`src/rtl/fpalu_issue_ctrl.sv`:
```
// Issue/return front end for the fixed-latency pipelined FP add/multiply ALU.
// Optional synchronous flush port is enabled by defining FPALU_ISSUE_FLUSH_EN.
module fpalu_issue_ctrl #(
    parameter int unsigned LATENCY    = 29,
    parameter int unsigned FIFO_DEPTH = 4,
    parameter int unsigned TAG_W      = 4
) (
    input  logic             clk,
    input  logic             reset,
`ifdef FPALU_ISSUE_FLUSH_EN
    input  logic             flush,
`endif
    input  logic             req_valid,
    output logic             req_ready,
    input  logic [31:0]      req_a,
    input  logic [31:0]      req_b,
    input  logic             req_op,
    input  logic [TAG_W-1:0] req_tag,
    output logic [31:0]      alu_a,
    output logic [31:0]      alu_b,
    output logic             alu_s,
    input  logic [31:0]      alu_r,
    input  logic             alu_exception,
    output logic             rsp_valid,
    input  logic             rsp_ready,
    output logic [31:0]      rsp_data,
    output logic             rsp_exception,
    output logic [TAG_W-1:0] rsp_tag,
    output logic             busy
);

    localparam int unsigned AW = $clog2(FIFO_DEPTH);
    localparam int unsigned PW = AW + 1;
    localparam int unsigned CW = AW + 1;

    typedef struct packed {
        logic [31:0]      data;
        logic             exc;
        logic [TAG_W-1:0] tag;
    } rsp_entry_t;

    typedef enum logic [1:0] {
        IDLE   = 2'd0,
        ACTIVE = 2'd1,
        STALL  = 2'd2
    } state_t;

    state_t           state, state_d;
    logic [LATENCY-1:0] sh_v;
    logic [TAG_W-1:0] sh_tag [LATENCY];
    rsp_entry_t       fifo_mem [FIFO_DEPTH];
    logic [PW-1:0]    wr_ptr, wr_ptr_d, rd_ptr, rd_ptr_d;
    logic [CW-1:0]    credit, credit_d;
    logic             flush_c, fire_c, pop_c, wr_c;
    rsp_entry_t       head;

`ifdef FPALU_ISSUE_FLUSH_EN
    assign flush_c = flush;
`else
    assign flush_c = 1'b0;
`endif

    // Operands go straight to the ALU so it samples them on the accept edge.
    assign alu_a = req_a;
    assign alu_b = req_b;
    assign alu_s = req_op;

    assign req_ready = (state != STALL) && !flush_c;
    assign busy      = (state != IDLE);
    assign fire_c    = req_valid && req_ready;
    assign pop_c     = rsp_valid && rsp_ready && !flush_c;
    assign wr_c      = sh_v[LATENCY-1] && !flush_c;

    assign head          = fifo_mem[rd_ptr[AW-1:0]];
    assign rsp_data      = head.data;
    assign rsp_exception = head.exc;
    assign rsp_tag       = head.tag;

    // Next pointers, credit and derived occupancy state.
    always_comb begin
        state_d  = state;
        credit_d = credit;
        wr_ptr_d = wr_ptr;
        rd_ptr_d = rd_ptr;
        if (wr_c) wr_ptr_d = wr_ptr + PW'(1);
        if (pop_c) rd_ptr_d = rd_ptr + PW'(1);
        case ({fire_c, pop_c})
            2'b10:   credit_d = credit - CW'(1);
            2'b01:   credit_d = credit + CW'(1);
            default: credit_d = credit;
        endcase
        if (flush_c) begin
            credit_d = CW'(FIFO_DEPTH);
            rd_ptr_d = wr_ptr;
        end
        if (credit_d == CW'(FIFO_DEPTH))
            state_d = IDLE;
        else if (credit_d == CW'(0))
            state_d = STALL;
        else
            state_d = ACTIVE;
    end

    always_ff @(posedge clk or posedge reset) begin
        if (reset) begin
            state     <= IDLE;
            credit    <= CW'(FIFO_DEPTH);
            wr_ptr    <= '0;
            rd_ptr    <= '0;
            rsp_valid <= 1'b0;
        end else begin
            state     <= state_d;
            credit    <= credit_d;
            wr_ptr    <= wr_ptr_d;
            rd_ptr    <= rd_ptr_d;
            rsp_valid <= (wr_ptr_d != rd_ptr_d);
        end
    end

    // In-flight tracking: one slot per ALU pipeline stage.
    always_ff @(posedge clk or posedge reset) begin
        if (reset) begin
            sh_v <= '0;
            for (int unsigned i = 0; i < LATENCY; i++) sh_tag[i] <= '0;
        end else begin
            sh_v[0]   <= fire_c && !flush_c;
            sh_tag[0] <= req_tag;
            for (int unsigned i = 1; i < LATENCY; i++) begin
                sh_v[i]   <= sh_v[i-1] && !flush_c;
                sh_tag[i] <= sh_tag[i-1];
            end
        end
    end

    // Result capture; credit guarantees a free slot whenever wr_c is set.
    always_ff @(posedge clk or posedge reset) begin
        if (reset) begin
            for (int unsigned i = 0; i < FIFO_DEPTH; i++) fifo_mem[i] <= '0;
        end else if (wr_c) begin
            fifo_mem[wr_ptr[AW-1:0]] <= '{data: alu_r, exc: alu_exception,
                                          tag: sh_tag[LATENCY-1]};
        end
    end

endmodule

```
`config.mk`:
```
export PLATFORM = ihp-sg13g2
export DESIGN_NAME = fpalu_issue_ctrl
export DESIGN_NICKNAME = d
export VERILOG_FILES = /design/src/rtl/fpalu_issue_ctrl.sv
export SDC_FILE = /design/constraint.sdc
export NUM_CORES = 1
export LEC_CHECK = 0
export BUFFER_PORTS_ARGS = -buffer_cell sg13g2_buf_2
export CORE_MARGIN = 35
export CORE_UTILIZATION = 44
export CTS_BUF_LIST = sg13g2_buf_4
export DETAILED_ROUTE_END_ITERATION = 12
export GPL_TIMING_DRIVEN = 0
export PLACE_DENSITY = 0.74
export SLEW_MARGIN = 40
export SYNTH_ARGS = -nofsm -noshare
export SYNTH_HDL_FRONTEND = slang
export SYNTH_SLANG_ARGS = --single-unit
```
`constraint.sdc`:
```
create_clock -name clk -period 7.8 [get_ports clk]
set_clock_uncertainty 0.15 [all_clocks]
set_input_delay 1.17 -clock clk [delete_from_list [all_inputs] [get_ports clk]]
set_output_delay 1.17 -clock clk [all_outputs]
set_load 0.01 [all_outputs]
```
==> results of run 1 <==
[stage by stage]
stage                     cells    util  setup TNS [ns]  worst slack [ns]  power [mW]
final                       944  0.5151               0             4.308       4.664
after global placement      771  0.4779         -159.18           -0.6325       4.033
after floorplan             626       -               0             1.129       3.658
after global routing        944  0.5151               0             4.117       4.861
after CTS                   944  0.5151               0             4.233       4.711
after detailed placement    850  0.4905               0             4.674       4.041
[logic make-up after synthesis]
group                  share of synthesized area
AND/OR/NAND/NOR                         0.009943
buffers and inverters                    0.04519
AO/OA/AOI/OAI                           0.002216
XOR/XNOR                                0.008523
flip-flops                                0.7311
multiplexers                              0.2030
[area by class of cell]
| class | count | area share |
|---|---|---|
| Inverter | 3 | 0.0006964 |
| Sequential cell | 305 | 0.6372 |
| Buffer | 94 | 0.03869 |
| Clock buffer | 65 | 0.04024 |
| Timing Repair Buffer | 224 | 0.08055 |
| Multi-Input combinational cell | 224 | 0.1950 |
| Clock inverter | 29 | 0.007583 |
[power breakdown]
group / total, mW / internal (mW) / switching, mW
Sequential: 2.85 / 2.70 / 0.145
Combinational: 1.14 / 0.695 / 0.443
Clock: 0.678 / 0.320 / 0.357
[worst max-delay path, cell delays in order (launching register included)]
cell and delay [ns]:
dfrbpq_1 0.19, buf_8 0.08, buf_4 0.11, buf_1 0.37, buf_8 0.19, buf_1 0.38
mux4_1 0.35, buf_2 0.10
[layer usage]
| layer | track usage | vias up | wire [um] |
|---|---|---|---|
| Metal1 | - | 3043 | - |
| Metal4 | 0.0002093 | 0 | 117 |
| Metal3 | 0.1069 | 22 | 18960 |
| Metal5 | 0 | - | 0 |
| Metal2 | 0.1265 | 2729 | 17540 |
[cells in the final DEF (no fill, tap or decap)]
| cell | synthesis | layout |
|---|---|---|
| nand4_1 | 3 | 3 |
| and2_1 | 2 | 2 |
| o21ai_1 | 1 | 1 |
| nor2b_1 | 1 | 1 |
| buf_1 | 68 | 147 |
| or2_1 | 1 | 1 |
| nor3_2 | 1 | 1 |
| buf_2 | 5 | 150 |
| buf_4 | 14 | 79 |
| xnor2_1 | 7 | 7 |
| nor2_1 | 3 | 3 |
| nand3b_1 | 1 | 1 |
| inv_1 | 3 | 25 |
| nand2_1 | 2 | 2 |
| nand3_1 | 2 | 2 |
| a22oi_1 | 2 | 2 |
| xor2_1 | 5 | 5 |
| dfrbpq_1 | 305 | 305 |
| mux2_1 | 151 | 151 |
| or3_1 | 1 | 1 |
| inv_2 | 0 | 5 |
| mux4_1 | 37 | 37 |
| and3_1 | 1 | 1 |
| a21oi_2 | 1 | 1 |
| buf_8 | 7 | 7 |
| nand2b_2 | 1 | 1 |
| nor4_1 | 1 | 1 |
| inv_4 | 0 | 2 |
[registers in the layout (all words and copies together), names as in the netlist]
register	flops
wr_ptr	3
rsp_valid	1
sh_tag	116
state	2
sh_v	29
rd_ptr	3
credit	3
fifo_mem	148
[how the worst max path moves through the flow]
stage	cells after the start	to	slack [ns]	start
floorplan	1	credit[0]	1.13	reset
global placement	2	fifo_mem[68]	-0.63	reset
detailed placement	7	rsp_data[9]	4.67	rd_ptr[0]
CTS	7	rsp_data[9]	4.23	rd_ptr[0]
global route	7	rsp_data[9]	4.12	rd_ptr[0]
finish	7	rsp_data[9]	4.31	rd_ptr[0]
==> out/results.ini, run 1 <==
[yosys]
syn-num-nets=732
synth_most_common_cell=dfrbpq_1
syn_inst=626
synth.top_cell.area_share=0.7311
synthTopCellsByCount=dfrbpq_1, mux2_1, buf_1
ys_seq_area_frac=0.7311
ys_types=26
ys_ff_latch=305
yosys.area.top_type=dfrbpq_1
synth_area_per_cell_sq_um=32.65
synth_warnings=1
synth.top_cells.by_area=dfrbpq_1, mux2_1, mux4_1
synthFlopType=dfrbpq_1
synthesis.area_sq_um=20440

[global_route]
antenna_found_initial=0
grt_max_degree=9
grt_pass1_wl_um=52830
grt_usage=0.05803
grt.overflow.total=0
grt_pass1_vias=6656

[clocking]
clockRootBuffer=buf_4
postCtsSetupBuffers=0
cts_tree=built
cts.sinks=305
ctsHtreeMaxLevel=3
clkLatencyLatePin_ns=0.39
clk_pin_slew_worst_paths_ns=0.05
post_cts_resized=0
hold_buffers=0
cts_buffers=60
clock_path_buffers=3

[power_and_ir_drop]
ir_drop_mv=1.815
p_leak_nw=1552
p_per_area_nw_per_um2=198.9

[setup_path]
crit_required_ns=6.48
cp_max_fo=8
ff2ff_path_depth=7
cp.arrival_ns=2.17
rrSetupSlack_ns=5.96
r2r_end=fifo_mem[21]
start_kind=register
crit_path_end_kind=primary output
path_class=register to primary output
worstReg2RegStart=wr_ptr[0]

[hold_path]
whs_path_depth=0
min-delay-start=sh_tag[55]
hold_path_end=sh_tag[51]
hold_path_class=register to register

[placed_design]
place_congestion=0.6146
portBuffers=145
place_hpwl_um=28120
placedInstanceArea_sq_um=22330

[sta]
fmax_mhz=286.3
holdWs_ns=0.03445
period_share=0.4477
drv_fanout=0
slew_viol_final=0
max_slew_margin=0.8127
rsz0062_at_grt=no
setup_viol=0
min_period_ns=3.492
hold_viol=0
tightest_slew_ns=0.4696

[die]
core.rowCount=56
tap_cells=0
start_util=0.4490
pin_count=211
dieArea_sq_um=81520
die_h_um=285.5
die_x_um=285.5
core_area_sq_um=45520

[drt]
wl_per_cell_um=38.78
first_pass_iters=4
num_vias=5794
totalWireLength_um=36610
drc=0
drt_iter0_drc=185
vias_per_cell=6.138
postRouteAntennaNets=0

[layout]
n_fill_cell=2305
multi_input_area_sq_um=4572
diodes=0
area_growth_syn_to_layout_pct=14.73
nNetsFinal=1018
final_area_sq_um=23450
drive_gt1_frac=0.2606
register_area_sq_um=14940

[run_status]
status=finished, final reports clean

[job]
maxCapViolCount=0

(Power assumes the default switching activity.)
==> inputs of run 2 (changes only) <==
--- a/config.mk
+++ b/config.mk
@@ -11,7 +11,7 @@
 export CTS_BUF_LIST = sg13g2_buf_4
 export DETAILED_ROUTE_END_ITERATION = 12
 export GPL_TIMING_DRIVEN = 0
-export PLACE_DENSITY = 0.74
+export PLACE_DENSITY = 0.76
 export SLEW_MARGIN = 40
 export SYNTH_ARGS = -nofsm -noshare
 export SYNTH_HDL_FRONTEND = slang
==> constraint.sdc (replaced) <==
create_clock -name clk -period 3.1 [get_ports clk]
set_clock_uncertainty 0.15 [all_clocks]
set_input_delay 0.465 -clock clk [delete_from_list [all_inputs] [get_ports clk]]
set_output_delay 0.465 -clock clk [all_outputs]
set_load 0.01 [all_outputs]
==> out/results.ini, run 2 (synthesis gave the netlist of run 1 again) <==
[global_route]
grt.overflow.total=0  ; unchanged
grt_usage=0.05973  ; was 0.05803
grt_pass1_vias=6828  ; was 6656
antenna_found_initial=0  ; unchanged
grt_pass1_wl_um=54490  ; was 52830 um
grt_max_degree=9  ; unchanged

[hold_path]
hold_path_class=register to register  ; unchanged

[sta]
tightest_slew_ns=0.4847  ; was 0.4696 ns
fmax_mhz=349.7
hold_viol=0  ; unchanged
holdWs_ns=0.03685  ; was 0.03445 ns
max_slew_margin=0.8067  ; was 0.8127
setup_tns_ns=0  ; unchanged
setup_viol=0  ; unchanged
rsz0062_at_grt=no  ; unchanged
slew_viol_final=0  ; unchanged
min_period_ns=2.859
period_share=0.9224
drv_fanout=0  ; unchanged

[layout]
area_growth_syn_to_layout_pct=14.94  ; was 14.73%
largest_reg_flops=148  ; unchanged
diodes=0  ; unchanged
n_fill_cell=2329  ; was 2305
utilization=0.5161  ; was 0.5151
drive_gt1_frac=0.2638  ; was 0.2606
nNetsFinal=1019  ; was 1018
final_area_sq_um=23490  ; was 23450 sq um
regMostFlops=fifo_mem  ; unchanged
mostFrequentLayoutCell=dfrbpq_1  ; unchanged
reg_top3=fifo_mem x148, sh_tag x116, sh_v x29  ; unchanged
final_cell_mix=dfrbpq_1, mux2_1, buf_2, buf_1, buf_4  ; unchanged

[drt]
postRouteAntennaNets=0  ; unchanged
wl_per_cell_um=39.63  ; was 38.78 um
vias_per_cell=6.172  ; was 6.138
wl_metal3_um=18650  ; was 18960 um
drt_iter0_drc=170  ; was 185
first_pass_iters=4  ; unchanged
totalWireLength_um=37410  ; was 36610 um
drc=0  ; unchanged
wl_metal2_um=18640  ; was 17540 um
metal4WireLength_um=121  ; was 117 um
num_vias=5826  ; was 5794

[power_and_ir_drop]
intPower_mw=9.358  ; was 3.718 mW
p_clk_frac=0.145  ; about the same
netSwitchingFraction=0.2038  ; was 0.2025
p_per_area_nw_per_um2=500.4  ; was 198.9 nW/um^2
combPwrFrac=0.245  ; was 0.244
p_leak_nw=1549  ; was 1552 nW
ir_drop_mv=3.530  ; was 1.815 mV
seq_power_share=0.609  ; was 0.611
p_sw_mw=2.396  ; was 944.4 uW

[clocking]
clockRootBuffer=buf_4  ; unchanged
postCtsSetupBuffers=0  ; unchanged
cts.sinks=305  ; unchanged
cts_buffers=60  ; unchanged
clk_pin_slew_worst_paths_ns=0.04  ; was 0.05 ns
clkLatencyLatePin_ns=0.39  ; about the same
ctsHtreeMaxLevel=3  ; unchanged
post_cts_resized=0  ; unchanged
clock_path_buffers=3  ; unchanged
cts_tree=built  ; unchanged
hold_buffers=4  ; was 0

[run_status]
status=finished, final reports clean  ; unchanged

[setup_path]
slowest_stage=buf_1  ; unchanged
cp.arrival_ns=2.24  ; was 2.17 ns
path_class=register to primary output  ; unchanged
start_kind=register  ; unchanged
critPathTopFamily=buffers and inverters  ; unchanged
crit_required_ns=2.48  ; was 6.48 ns
crit_path_end_kind=primary output  ; unchanged
path_cells=buf_8, buf_4, buf_1, buf_8, buf_1, mux4_1, buf_2  ; unchanged
cp_max_fo=8  ; unchanged
critPathBufInv=6  ; unchanged
cpPeakStageDelay_ns=0.40  ; was 0.38 ns

[placed_design]
place_hpwl_um=28830  ; was 28120 um
portBuffers=145  ; unchanged
placedInstanceArea_sq_um=22310  ; was 22330 sq um
place_congestion=0.5902  ; was 0.6146

[die]
start_util=0.4490  ; unchanged
die_x_um=285.5  ; unchanged
dieArea_sq_um=81520  ; unchanged
tap_cells=0  ; unchanged
core_area_sq_um=45520  ; unchanged
core.rowCount=56  ; unchanged
pin_count=211  ; unchanged
die_h_um=285.5  ; unchanged

[job]
maxCapViolCount=0  ; unchanged

-- run 2: cell count changes in the layout (fill, tap and decap cells not counted), sizes merged --
cell / previous run / this run
inv: 32 / 31
dlygate4sd3: 0 / 4
buf: 383 / 380
-- run 2: path summary, 6_finish.rpt --
kind | from | endpoint | slack, ns | cells past startpoint
min in group asynchronous | reset | sh_tag[19] | 0.44 | 4
max in group asynchronous | reset | fifo_mem[99] | 1.53 | 7
worst max-delay path | rd_ptr[0] | rsp_data[19] | 0.24 | 7
worst min-delay path | sh_v[22] | sh_v[23] | 0.04 | 0
worst max register to register | wr_ptr[0] | fifo_mem[28] | 1.29 | 7
worst min register to register | sh_v[22] | sh_v[23] | 0.04 | 0
-- run 2: worst register-to-register path, stage delays in order, from the launching register on --
cell and delay, ns:
dfrbpq_1 0.22, nand3_1 0.06, buf_1 0.09, buf_4 0.12, buf_1 0.27, buf_4 0.21, buf_1 0.32, mux2_1 0.24
-- run 2: area by class of cell --
| type | instances | area [sq um] | area share |
|---|---|---|---|
| sequential | 305 | 14940 | 0.6361 |
| timing repair buffer | 225 | 1932 | 0.08226 |
| clock inverter | 28 | 172.4 | 0.007338 |
| inverter | 3 | 21.77 | 0.0009269 |
| buffer | 94 | 907.2 | 0.03862 |
| multi-input combinational | 224 | 4572 | 0.1946 |
| clock buffer | 65 | 943.5 | 0.04016 |
-- run 2: per-stage QoR --
stage	total power, mW	setup slack [ns]	instances
detailed placement	10.18	0.6092	847
floorplan	9.108	0.9475	626
global route	12.27	0.05100	944
finish	11.76	0.2405	944
global placement	10.01	0.3533	771
CTS	11.89	0.1549	944
-- run 2: metal layers --
layer   track usage  vias to the layer above  part of all wire
Metal1            -                     3045                 -
Metal2       0.1330                     2769              0.50
Metal3       0.1074                       12              0.50
Metal4    0.0006801                        0            0.0032
Metal5            0                        -                 0
-- run 2: power groups by stage --
| stage | clock [mW] | combinational, mW | sequential (mW) |
|---|---|---|---|
| global placement | 0 | 2.78 | 7.23 |
| CTS | 1.74 | 2.98 | 7.17 |
| detailed placement | 0 | 2.95 | 7.23 |
| finish | 1.71 | 2.89 | 7.16 |
| global route | 1.89 | 3.14 | 7.25 |
| floorplan | 0 | 1.99 | 7.11 |
